**src/rtl/adder_subtractor_pkg.sv**
```systemverilog
// Shared constants for the registered adder/subtractor.
package adder_subtractor_pkg;

    // Operation select encoding for the s input
    localparam logic OP_ADD = 1'b0;
    localparam logic OP_SUB = 1'b1;

    // Default operand/result width
    localparam int unsigned ADDSUB_WIDTH = 6;

endpackage

```
**src/rtl/full_adder.sv**
```systemverilog
// Single-bit full adder cell; chained by the adder/subtractor to form a ripple adder.
module full_adder (
    input  logic x_i,
    input  logic y_i,
    input  logic ci_i,
    output logic sum_o,
    output logic co_o
);

    // Sum and majority carry
    always_comb begin
        sum_o = x_i ^ y_i ^ ci_i;
        co_o  = (x_i & y_i) | (x_i & ci_i) | (y_i & ci_i);
    end

endmodule

```
**src/rtl/adder_subtractor.sv**
```systemverilog
// Registered two's-complement adder/subtractor built from a ripple chain of full_adder cells.
// Subtract is a + ~b + 1. Result and flags update one cycle after a valid input.
// Optional build macro ADDSUB_SATURATE_EN clamps signed overflow to the representable
// extreme instead of wrapping.
module adder_subtractor
    import adder_subtractor_pkg::*;
#(
    parameter int unsigned WIDTH = ADDSUB_WIDTH
) (
    input  logic             clk,
    input  logic             rst_n,
    input  logic [WIDTH-1:0] a_i,
    input  logic [WIDTH-1:0] b_i,
    input  logic             s_i,
    input  logic             in_valid_i,
    output logic [WIDTH-1:0] answer_o,
    output logic             carry_out_o,
    output logic             overflow_o,
    output logic             zero_o,
    output logic             out_valid_o
);

    logic [WIDTH-1:0] b_eff;
    logic             cin;
    logic [WIDTH:0]   carry;
    logic [WIDTH-1:0] raw;
    logic             cout;
    logic             ovf;
    logic [WIDTH-1:0] result;

    logic [WIDTH-1:0] answer_q, answer_d;
    logic             carry_q, carry_d;
    logic             ovf_q, ovf_d;
    logic             zero_q, zero_d;
    logic             valid_q, valid_d;

    // Operand conditioning: subtract inverts b and injects a carry-in of one
    always_comb begin
        b_eff = b_i;
        cin   = 1'b0;
        case (s_i)
            OP_ADD: begin
                b_eff = b_i;
                cin   = 1'b0;
            end
            OP_SUB: begin
                b_eff = ~b_i;
                cin   = 1'b1;
            end
            default: ;
        endcase
    end

    assign carry[0] = cin;

    for (genvar i = 0; i < int'(WIDTH); i++) begin : g_ripple
        full_adder u_full_adder (
            .x_i   (a_i[i]),
            .y_i   (b_eff[i]),
            .ci_i  (carry[i]),
            .sum_o (raw[i]),
            .co_o  (carry[i+1])
        );
    end

    // MSB carry-out and signed overflow from the carries around the MSB cell
    always_comb begin
        cout = carry[WIDTH];
        ovf  = carry[WIDTH] ^ carry[WIDTH-1];
    end

`ifdef ADDSUB_SATURATE_EN
    localparam logic [WIDTH-1:0] MaxPos = {1'b0, {(WIDTH-1){1'b1}}};
    localparam logic [WIDTH-1:0] MinNeg = {1'b1, {(WIDTH-1){1'b0}}};

    // Clamp on overflow: a wrapped negative sign means the true result was too large
    always_comb begin
        result = raw;
        if (ovf) begin
            result = raw[WIDTH-1] ? MaxPos : MinNeg;
        end
    end
`else
    // Plain modulo 2^WIDTH result
    always_comb begin
        result = raw;
    end
`endif

    // Next-state: capture on valid, otherwise hold result/flags and drop out_valid
    always_comb begin
        answer_d = answer_q;
        carry_d  = carry_q;
        ovf_d    = ovf_q;
        zero_d   = zero_q;
        valid_d  = 1'b0;
        if (in_valid_i) begin
            answer_d = result;
            carry_d  = cout;
            ovf_d    = ovf;
            zero_d   = (result == '0);
            valid_d  = 1'b1;
        end
    end

    // Output registers with asynchronous reset
    always_ff @(posedge clk or negedge rst_n) begin
        if (!rst_n) begin
            answer_q <= '0;
            carry_q  <= 1'b0;
            ovf_q    <= 1'b0;
            zero_q   <= 1'b1;
            valid_q  <= 1'b0;
        end else begin
            answer_q <= answer_d;
            carry_q  <= carry_d;
            ovf_q    <= ovf_d;
            zero_q   <= zero_d;
            valid_q  <= valid_d;
        end
    end

    assign answer_o    = answer_q;
    assign carry_out_o = carry_q;
    assign overflow_o  = ovf_q;
    assign zero_o      = zero_q;
    assign out_valid_o = valid_q;

endmodule

```
**config.mk**
```make
export PLATFORM = asap7
export DESIGN_NAME = adder_subtractor
export DESIGN_NICKNAME = d
export VERILOG_FILES = /design/src/rtl/adder_subtractor_pkg.sv /design/src/rtl/full_adder.sv /design/src/rtl/adder_subtractor.sv
export SDC_FILE = /design/constraint.sdc
export NUM_CORES = 1
export LEC_CHECK = 0
export BUFFER_PORTS_ARGS = -buffer_cell BUFx2_ASAP7_75t_R
export CORE_MARGIN = 1
export CORE_UTILIZATION = 49
export CORNER = TC
export CTS_CLUSTER_DIAMETER = 25
export DETAILED_ROUTE_END_ITERATION = 8
export PLACE_DENSITY = 0.79
export SLEW_MARGIN = 10
export SYNTH_ARGS = -nofsm -noshare
export SYNTH_HDL_FRONTEND = slang
export SYNTH_SLANG_ARGS = --single-unit
```
**constraint.sdc**
```tcl
# times in ps, capacitances in fF
create_clock -name clk -period 420 [get_ports clk]
set_input_delay 84 -clock clk [delete_from_list [all_inputs] [get_ports clk]]
set_output_delay 84 -clock clk [all_outputs]
set_load 5 [all_outputs]
```
==> results of run 1 <==
## power by group
part           leakage, nW  internal, mW  switching (mW)
sequential            1.79        0.0302         0.00199
clock                0.443        0.0152         0.00915
combinational         5.55        0.0196          0.0251
total                 7.79        0.0650          0.0363
## registers in the layout, indices dropped and copies added, names as in the netlist
signal,count
overflow_o,1
zero_o,1
out_valid_o,1
answer_o,6
carry_out_o,1
## cell usage in the layout, fill, tap and decap left out, drive strengths merged, types with 2 or more instances in the layout
master / count
INV: 17
XNOR2: 3
DFFASRHQN: 10
TIEHI: 10
NAND2: 6
FA: 4
BUF: 31
OA21: 5
XOR2: 5
AO21: 2
AND2: 3
## path summary, 6_finish.rpt
check | end | start | slack (ps)
worst min register to register | carry_out_o | carry_out_o | 68
worst min-delay path | answer_o[3] | rst_n | 41
max in group asynchronous | zero_o | rst_n | 345
worst max register to register | overflow_o | overflow_o | 293
worst max-delay path | zero_o | b_i[0] | 54
min in group clk | out_valid_o | in_valid_i | 61
## layer usage
metal | wire [um] | vias up | part of all wire
M4 | 16 | 7 | 0.11
M6 | 0 | 0 | 0
M5 | 5 | 0 | 0.034
M3 | 73 | 36 | 0.49
M7 | 0 | - | 0
M1 | - | 249 | -
M2 | 54 | 321 | 0.36
## logic make-up after synthesis
group                    Yosys count  share of synthesized area
AND/OR/NAND/NOR                   12                      0.123
buffers and inverters             19                      0.103
AO/OA/AOI/OAI                     10                      0.123
flip-flops                        10                      0.404
adder cells (fa/ha/maj)            5                      0.103
XOR/XNOR                           8                      0.140
other                              1                    0.00467
## final cells by class
type / count / area, sq um / share of cell area
inverters: 17 / 0.744 / 0.0580
well taps: 30 / 0.875 / 0.0683
clock buffers: 4 / 0.394 / 0.0307
tie cells: 10 / 0.437 / 0.0341
flip-flops and latches: 10 / 3.79 / 0.296
multi-input cells: 35 / 4.58 / 0.357
repair buffers: 27 / 2.00 / 0.156
==> impl_summary.txt, run 1 <==
----------------------------------------------------
[Status]
  Outcome ... complete, no violations

[Floorplan]
  Std cell rows ... 15
  Count of pins on the block boundary ... 26
  Die Area ... 40.6 sq um
  Die width ... 6.37 um
  Starting density of the core ... 0.536
  Die Y-Extent ... 6.37 um
  Core region area ... 17.5 sq um

[Timing]
  Final slew viol count ... 0
  Final clock period utilization by the worst path ... 0.870
  Slew @ Worst Pin ... 61.2 ps
  Min Clock Period, post-route ... 366 ps
  Max-slew headroom at the worst pin ... 0.809
  Maximum achievable frequency ... 2.74 GHz
  Maximum clock skew at final layout ... 0 ps
  PnR worst setup slack ... 54.4 ps
  Number of setup violations in the final report ... 0
  Setup repair after global routing missed its margin ... no
  Final-report hold violation count ... 0
  Worst hold slack ... 40.5 ps
  Sum of negative setup slack ... 0 ps

[Synth]
  Synth warnings ... 1
  Fraction of the yosys area taken by sequential cells ... 0.404
  Proportion of synthesized flip-flops having asynchronous set or reset ... 1.00
  Mean Syn Cell Area ... 0.144 sq um
  Yosys reg bits ... 10
  Syn Inst Count ... between 60 and 70
  Netlist cell types ... 21
  Post-synthesis instance area ... 9.38 sq um
  Most common cell in the netlist ... INVx1_ASAP7_75t_R
  Ranking of synthesized cells by instance count ... INVx1_ASAP7_75t_R (17), DFFASRHQNx1_ASAP7_75t_R (10), NAND2x1_ASAP7_75t_R (6), OA21x2_ASAP7_75t_R (5)
  Cell taking the most area after synthesis ... DFFASRHQNx1_ASAP7_75t_R
  Dominant synthesized flop cell ... DFFASRHQNx1_ASAP7_75t_R
  Top-area cell type share of the netlist area ... 0.404
  Most area-consuming cells after synthesis ... DFFASRHQNx1_ASAP7_75t_R (40%), FAx1_ASAP7_75t_R (8.7%), INVx1_ASAP7_75t_R (7.9%), XOR2x2_ASAP7_75t_R (6.8%), NAND2x1_ASAP7_75t_R (5.6%)

[Layout]
  Post-route cell area ... 12.8 sq um
  Number of fill cells in the layout ... 108
  Antenna cells ... 0
  Post-layout utilization of the core ... 0.733
  Fraction of final layout cells sized beyond drive strength 1 ... 0.466
  Number of nets in the layout ... 124
  Area delta synth->final ... 36.7%
  Cell Count, Final, Fillers Out ... 133

[Clock tree]
  # clock sinks ... 10
  Setup Buffers After CTS ... 0
  Clock insertion delay at the later pin of the skew report ... 39 ps
  H-Tree Level Count ... 1
  Post_cts resized ... 0
  Number of buffers inserted during clock tree synthesis ... 3
  Clock-pin slew of the registers on the worst-case setup and hold paths ... 19 ps
  Max Root-Sink Buffers ... 2
  Clock Tree Root ... BUFx2_ASAP7_75t_R
  Hold bufs inserted after CTS ... 0
  TritonCTS clock tree ... built

[Routing]
  Drt initial violations ... 5
  Via density ... 4.61
  Pre-Repair DR Iteration Count ... 2
  Vias after detailed routing ... 613
  Post-Route WL ... between 100 and 150 um
  Number of remaining DRC errors ... 0
  DRT antenna net count ... 0
  Routed wirelength normalized by instance count ... 1.12 um

[Worst setup path]
  Crit path max-delay cell type ... XOR2x2_ASAP7_75t_R
  Critical Path AT ... 386 ps
  Stages on worst setup path ... 12
  Largest stage delay, worst path ... 44 ps
  Number of buffers and inverters on the critical path ... 3
  Critical path required time ... 440 ps
  Setup CP Type ... input pin to flip-flop
  Cell family with the largest share of critical-path delay ... adder cells
  Crit-path cells ... BUFx2 -> AND2x2 -> AO21x1 -> FAx1 -> INVx1 -> FAx1 -> INVx1 -> FAx1 -> FAx1 -> XOR2x2 -> XNOR2x1 -> AO32x2
  Depth of the worst register-to-register path ... 2
  Critical path endpoint category ... flip-flop
  Kind of start point of the critical path ... input pin
  Maximum fanout encountered on the critical timing path ... 3
  Top cell by count, worst path ... FAx1_ASAP7_75t_R

[Global routing]
  M3 global-route usage ... 0.0946
  Wire length of the first global-routing pass ... 257 um
  M2 layer usage reported by global route ... 0.0940
  Number of global-route vias before repair ... 652
  Overall Global Routing Usage ... 0.0493
  Pin count of the biggest net entering global routing ... 14
  GR M4 Demand/Resource ... 0.0296
  Routing layer with the top usage in global route ... M3
  Overflow left after global routing ... 0

[Placed design]
  Pre-CTS WS ... roughly 10 ps
  Cell area after placement ... 12.4 sq um
  Weighted congestion reported at the end of routability-driven placement ... ~0.5
  Placed cell count ... 129
  I/O Buffers ... 25
  Post-detail-place hpwl ... 137 um

[Power and ir drop]
  Total power ... 0.101 mW
  Total power per unit cell area ... 7900 nW/um^2
  Static leakage ... 7.79 nW
  Largest voltage drop on the vdd net ... between 2 and 3 mV

[Flow run]
  Max-capacitance violation count ... 0

[Worst hold path]
  Hold Path Class ... input pin to asynchronous set/reset pin

----------------------------------------------------
Power figures use the tool's default switching activity.
==> run 2, diff against run 1 <==
--- a/config.mk
+++ b/config.mk
@@ -6,12 +6,14 @@
 export NUM_CORES = 1
 export LEC_CHECK = 0
 export BUFFER_PORTS_ARGS = -buffer_cell BUFx2_ASAP7_75t_R
+export CELL_PAD_IN_SITES_DETAIL_PLACEMENT = 0
+export CELL_PAD_IN_SITES_GLOBAL_PLACEMENT = 1
 export CORE_MARGIN = 1
-export CORE_UTILIZATION = 49
+export CORE_UTILIZATION = 38
 export CORNER = TC
 export CTS_CLUSTER_DIAMETER = 25
 export DETAILED_ROUTE_END_ITERATION = 8
-export PLACE_DENSITY = 0.79
+export PLACE_DENSITY_LB_ADDON = 0.1
 export SLEW_MARGIN = 10
 export SYNTH_ARGS = -nofsm -noshare
 export SYNTH_HDL_FRONTEND = slang
==> impl_summary.txt, run 2 (synthesized netlist as in run 1, its figures left out) <==
----------------------------------------------------
[Clock tree]
  Max Root-Sink Buffers ... 2
  Hold bufs inserted after CTS ... 0
  Clock Tree Root ... BUFx2_ASAP7_75t_R
  H-Tree Level Count ... 1
  # clock sinks ... 10
  Setup Buffers After CTS ... 0
  Post_cts resized ... 0
  Number of buffers inserted during clock tree synthesis ... 3
  Clock insertion delay at the later pin of the skew report ... 38 ps
  Clock-pin slew of the registers on the worst-case setup and hold paths ... 21 ps
  TritonCTS clock tree ... built

[Worst setup path]
  RR Endpoint ... overflow_o
  Reg-to-reg critical path startpoint ... overflow_o
  Maximum fanout encountered on the critical timing path ... 3
  Critical path required time ... 442 ps
  Setup CP Type ... input pin to flip-flop
  Crit-path cells ... BUFx2 -> AND2x2 -> AO21x1 -> FAx1 -> INVx1 -> FAx1 -> INVx1 -> FAx1 -> FAx1 -> XOR2x2 -> XNOR2x1 -> AO32x2
  Crit path max-delay cell type ... XOR2x2_ASAP7_75t_R
  Depth of the worst register-to-register path ... 2
  Critical Path AT ... 390 ps
  Worst reg-to-reg setup slack ... 291 ps
  Top cell by count, worst path ... FAx1_ASAP7_75t_R
  Kind of start point of the critical path ... input pin
  Critical path endpoint category ... flip-flop
  Largest stage delay, worst path ... 46 ps

[Global routing]
  Overall Global Routing Usage ... 0.0393
  Pin count of the biggest net entering global routing ... 14
  Number of global-route vias before repair ... 624
  Wire length of the first global-routing pass ... 242 um
  Overflow left after global routing ... 0

[Status]
  Outcome ... complete, no violations

[Routing]
  Routed length on M2 ... approximately 57 um
  Pre-Repair DR Iteration Count ... 2
  Vias after detailed routing ... around 600
  Routed wirelength normalized by instance count ... 0.957 um
  Number of remaining DRC errors ... 0
  Post-Route WL ... 135 um
  Highest metal layer with signal wires ... M5
  Via density ... 4.25
  DRT antenna net count ... 0
  M4 routed WL ... 13 um
  M3 wire length ... 56 um
  Drt initial violations ... 10

[Layout]
  Flip-flop count of the largest register after layout ... 6
  Antenna cells ... 0
  Combined area of the multi-input logic cells ... 4.58 sq um
  Area delta synth->final ... 41.1%
  Commonest cells after routing, fill and taps aside ... BUFx2_ASAP7_75t_R (28), INVx1_ASAP7_75t_R (17), DFFASRHQNx1_ASAP7_75t_R (10), TIEHIx1_ASAP7_75t_R (10), NAND2x1_ASAP7_75t_R (6)
  Sequential cell area ... 3.79 sq um
  Cell Count, Final, Fillers Out ... 141
  Fraction of final layout cells sized beyond drive strength 1 ... 0.476
  Most common cell after layout, fill and taps aside ... BUFx2_ASAP7_75t_R
  Number of fill cells in the layout ... 143
  Number of nets in the layout ... 126

[Timing]
  Maximum clock skew at final layout ... 0 ps
  PnR worst setup slack ... between 50 and 60 ps
  Min Clock Period, post-route ... 368 ps
  Final slew viol count ... 0
  Final-report hold violation count ... 0
  Setup repair after global routing missed its margin ... no
  Maximum achievable frequency ... 2.71 GHz
  Slew @ Worst Pin ... 62.4 ps
  Sum of negative setup slack ... 0 ps
  Max-slew headroom at the worst pin ... 0.805
  Final clock period utilization by the worst path ... 0.877
  Worst hold slack ... 39.3 ps
  Number of setup violations in the final report ... 0

[Floorplan]
  Die Area ... 48.5 sq um
  Starting density of the core ... 0.393
  Core region area ... 23.9 sq um
  Die Y-Extent ... 6.97 um
  Count of pins on the block boundary ... 26
  Std cell rows ... 18
  Die width ... 6.97 um

[Power and ir drop]
  Total power ... 0.102 mW
  Total power per unit cell area ... approximately 7700 nW/um^2
  Static leakage ... 8.09 nW
  Largest voltage drop on the vdd net ... 2.50 mV

[Placed design]
  Weighted congestion reported at the end of routability-driven placement ... 0.468
  Pre-CTS WS ... 5.61 ps
  I/O Buffers ... 25
  Placed cell count ... 137
  Post-detail-place hpwl ... about 120 um

[Flow run]
  Max-capacitance violation count ... 0

[Worst hold path]
  Hold Path Class ... input pin to asynchronous set/reset pin

----------------------------------------------------
-- run 2: cell types whose count changed in the layout (fill, tap and decap cells not counted), sizes merged --
cell  before  now
BUF       31   33
-- run 2: layout make-up --
type / count / area share
tie: 10 / 0.0331
timing repair buffer: 29 / 0.169
tap: 36 / 0.0794
sequential: 10 / 0.287
clock buffer: 4 / 0.0298
multi-input combinational: 35 / 0.346
inverter: 17 / 0.0562
-- run 2: worst max-delay path by stage --
stage            from     end  slack [ps]  cells after the start
6_report       b_i[0]  zero_o          52                     12
5_1_grt        b_i[0]  zero_o          42                     12
4_1_cts        b_i[0]  zero_o          49                     12
3_5_place_dp   b_i[0]  zero_o           6                     12
3_3_place_gp   b_i[0]  zero_o           6                     12
2_1_floorplan     s_i  zero_o          24                     11
-- run 2: critical path: cells and delay by family --
kind                       cells  cell delay [ps]
AOI/OAI and AO/OA              2               55
xor gates and xnor gates       2               70
adders and majority gates      4              110
buffers and inverters          3               51
and+or+nand+nor                1               19
-- run 2: through the flow --
| stage | utilization | instance area (sq um) |
|---|---|---|
| 3_5_place_dp | 0.537 | 12.8 |
| 3_3_place_gp | 0.537 | 12.8 |
| 2_1_floorplan | - | 9.77 |
| 6_report | 0.554 | 13.2 |
| 4_1_cts | 0.554 | 13.2 |
| 5_1_grt | 0.554 | 13.2 |
-- run 2: report_power, final --
group / internal [mW] / leakage [nW] / total, mW / switching, mW
registers: 0.0301 / 1.79 / 0.0320 / 0.00185
logic: 0.0204 / 5.86 / 0.0454 / 0.0250
clock network: 0.0152 / 0.443 / 0.0247 / 0.00950
-- run 2: routing by layer --
layer / vias to the layer above / GRT usage
M3: 35 / 0.0662
M5: 0 / 0.0313
M6: 0 / 0
M4: 11 / 0.0162
M7: - / 0
M2: 302 / 0.0831
M1: 251 / -
==> run 3, diff against run 2 <==
--- a/config.mk
+++ b/config.mk
@@ -7,9 +7,9 @@
 export LEC_CHECK = 0
 export BUFFER_PORTS_ARGS = -buffer_cell BUFx2_ASAP7_75t_R
 export CELL_PAD_IN_SITES_DETAIL_PLACEMENT = 0
-export CELL_PAD_IN_SITES_GLOBAL_PLACEMENT = 1
+export CELL_PAD_IN_SITES_GLOBAL_PLACEMENT = 2
 export CORE_MARGIN = 1
-export CORE_UTILIZATION = 38
+export CORE_UTILIZATION = 31
 export CORNER = TC
 export CTS_CLUSTER_DIAMETER = 25
 export DETAILED_ROUTE_END_ITERATION = 8
@@ -17,4 +17,6 @@
 export SLEW_MARGIN = 10
 export SYNTH_ARGS = -nofsm -noshare
 export SYNTH_HDL_FRONTEND = slang
+export SYNTH_HIERARCHICAL = 1
+export SYNTH_MINIMUM_KEEP_SIZE = 0
 export SYNTH_SLANG_ARGS = --single-unit
==> impl_summary.txt, run 3 <==
----------------------------------------------------
[Status]
  Outcome ... finished, violations left
  Failing checks ... negative setup slack

[Routing]
  Pre-Repair DR Iteration Count ... 2
  Drt initial violations ... 6
  M3 wire length ... 64 um
  Via density ... between 4 and 5
  M4 routed WL ... 16 um
  Routed wirelength normalized by instance count ... 0.967 um
  Number of remaining DRC errors ... 0
  Post-Route WL ... 147 um
  DRT antenna net count ... 0
  Vias after detailed routing ... ~620
  Routed length on M2 ... ~53 um

[Clock tree]
  Clock Tree Root ... BUFx2_ASAP7_75t_R
  Number of buffers inserted during clock tree synthesis ... 3
  TritonCTS clock tree ... built
  Clock insertion delay at the later pin of the skew report ... between 30 and 40 ps
  H-Tree Level Count ... 1
  Clock-pin slew of the registers on the worst-case setup and hold paths ... ~20 ps
  # clock sinks ... 10
  Max Root-Sink Buffers ... 2

[Placed design]
  Placed cell count ... 146
  Weighted congestion reported at the end of routability-driven placement ... 0.464
  Post-detail-place hpwl ... about 130 um
  I/O Buffers ... 25
  Pre-CTS WS ... -111 ps

[Floorplan]
  Starting density of the core ... 0.320
  Die width ... about 7.5 um
  Std cell rows ... 20
  Die Y-Extent ... 7.54 um
  Count of pins on the block boundary ... 26
  Die Area ... 56.9 sq um
  Core region area ... 29.7 sq um

[Worst setup path]
  Kind of start point of the critical path ... input pin
  Critical path endpoint category ... flip-flop
  Setup CP Type ... input pin to flip-flop
  RR Endpoint ... answer_o[0]
  Crit path max-delay cell type ... FAx1_ASAP7_75t_R
  Worst reg-to-reg setup slack ... between 300 and 400 ps
  Depth of the worst register-to-register path ... 2
  Crit-path cells ... BUFx12f -> XOR2x2 -> FAx1 -> INVx3 -> FAx1 -> INVx3 -> FAx1 -> INVx3 -> FAx1 -> INVx3 -> FAx1 -> INVx3 -> FAx1 -> BUFx3 -> INVx3 -> OR4x1 -> OR4x1 -> OAI21x1
  Largest stage delay, worst path ... roughly 37 ps
  Critical Path AT ... 483 ps
  Critical path required time ... 440 ps
  Reg-to-reg critical path startpoint ... answer_o[0]
  Maximum fanout encountered on the critical timing path ... 2

[Timing]
  Setup repair after global routing missed its margin ... yes
  PnR worst setup slack ... -43.1 ps
  Max-slew headroom at the worst pin ... 0.801
  Maximum clock skew at final layout ... 0 ps
  Number of setup violations in the final report ... 2
  Slew @ Worst Pin ... 63.6 ps
  Final slew viol count ... 0
  Min Clock Period, post-route ... 463 ps
  Maximum achievable frequency ... 2.16 GHz
  Final clock period utilization by the worst path ... 1.10
  Final-report hold violation count ... 0

[Global routing]
  Overall Global Routing Usage ... 0.0355
  Wire length of the first global-routing pass ... 260 um
  Overflow left after global routing ... 0
  Number of global-route vias before repair ... 697
  Pin count of the biggest net entering global routing ... 12

[Power and ir drop]
  Total power per unit cell area ... 8390 nW/um^2
  Static leakage ... 9.32 nW
  Largest voltage drop on the vdd net ... between 2 and 3 mV

[Layout]
  Flip-flop count of the largest register after layout ... 6
  Number of fill cells in the layout ... 193
  Cell Count, Final, Fillers Out ... 152
  Area delta synth->final ... 47.8%
  Antenna cells ... 0
  Commonest cells after routing, fill and taps aside ... BUFx2_ASAP7_75t_R (26), INVx3_ASAP7_75t_R (12), INVx1_ASAP7_75t_R (10), DFFASRHQNx1_ASAP7_75t_R (10), TIEHIx1_ASAP7_75t_R (10)
  Most common cell after layout, fill and taps aside ... BUFx2_ASAP7_75t_R
  Fraction of final layout cells sized beyond drive strength 1 ... 0.580
  Number of nets in the layout ... 135

[Synth]
  Most area-consuming cells after synthesis ... DFFASRHQNx1_ASAP7_75t_R (40%), FAx1_ASAP7_75t_R (13%), XOR2x2_ASAP7_75t_R (10%), INVx3_ASAP7_75t_R (9.2%), AND2x2_ASAP7_75t_R (5.5%)
  Dominant synthesized flop cell ... DFFASRHQNx1_ASAP7_75t_R
  Syn Inst Count ... 68
  Post-synthesis instance area ... 9.52 sq um
  Most common cell in the netlist ... INVx3_ASAP7_75t_R
  Cell taking the most area after synthesis ... DFFASRHQNx1_ASAP7_75t_R
  Netlist cell types ... 16
  Proportion of synthesized flip-flops having asynchronous set or reset ... 1.00
  Fraction of the yosys area taken by sequential cells ... 0.398
  Ranking of synthesized cells by instance count ... INVx3_ASAP7_75t_R (12), DFFASRHQNx1_ASAP7_75t_R (10), INVx1_ASAP7_75t_R (10)
  Top-area cell type share of the netlist area ... 0.398
  Yosys reg bits ... 10
  Synth warnings ... 38
  Mean Syn Cell Area ... 0.140 sq um

[Worst hold path]
  Hold Path Class ... input pin to asynchronous set/reset pin

[Flow run]
  Max-capacitance violation count ... 0

----------------------------------------------------
run 3: cell families after synthesis:
family | count (synthesis) | share of synthesized area
flip-flops | 10 | 0.398
XOR/XNOR | 7 | 0.118
adder cells (fa/ha/maj) | 6 | 0.129
AND/OR/NAND/NOR | 10 | 0.0949
other | 1 | 0.00459
buffers and inverters | 25 | 0.167
AO/OA/AOI/OAI | 9 | 0.0888
run 3: timing repair:
| action | 4_1_cts | 5_1_grt |
|---|---|---|
| setup endpoints to repair | 3 | 3 |
| resized for setup | 7 | 0 |
| setup buffers | 1 | 1 |
| pin swaps | 5 | 1 |
| hold buffers | 0 | 0 |
run 3: final cells by class:
type                            instances  area, sq um  share of cell area
Multi-Input combinational cell         32         4.10               0.291
Sequential cell                        10         3.79               0.269
Timing Repair Buffer                   33         2.78               0.198
Inverter                               23         1.40              0.0995
Tap cell                               40         1.17              0.0829
Tie cell                               10        0.437              0.0311
Clock buffer                            4        0.394              0.0280
run 3: power breakdown:
| part | internal [mW] | switching, mW | total, mW |
|---|---|---|---|
| clock network | 0.0152 | 0.00971 | 0.0249 |
| logic | 0.0287 | 0.0318 | 0.0606 |
| registers | 0.0307 | 0.00184 | 0.0325 |
run 3: per-stage QoR:
step            util  setup TNS [ps]  area (sq um)  hold WS, ps  total power [mW]
2_1_floorplan      -            -214          10.1         54.8            0.0764
3_3_place_gp   0.445            -275          13.2         56.7            0.0919
3_5_place_dp   0.445            -292          13.2         57.0            0.0921
4_1_cts        0.470           -65.4          14.0         40.2             0.118
5_1_grt        0.473            -105          14.1         40.4             0.122
6_report       0.473           -66.5          14.1         39.0             0.118
run 3: worst max path at each step:
| stage | from | to |
|---|---|---|
| 6_report | s_i | zero_o |
| 5_1_grt | s_i | zero_o |
| 4_1_cts | s_i | zero_o |
| 3_5_place_dp | s_i | zero_o |
| 3_3_place_gp | s_i | zero_o |
| 2_1_floorplan | s_i | zero_o |
run 3: critical path, delay by kind of cell:
family                   cells  cell delay, ps
AND/OR/NAND/NOR              2              69
XOR/XNOR                     1              27
AO/OA/AOI/OAI                1               9
buffers and inverters        8             106
adder cells (fa/ha/maj)      6             186
run 3: routing by layer:
metal / part of all wire / vias to the layer above / GRT usage
M1: - / 257 / -
M2: 0.36 / 321 / 0.0661
M3: 0.44 / 30 / 0.0628
M4: 0.11 / 15 / 0.0180
M5: 0.088 / 0 / 0.0308
M6: 0 / 0 / 0
M7: 0 / - / 0
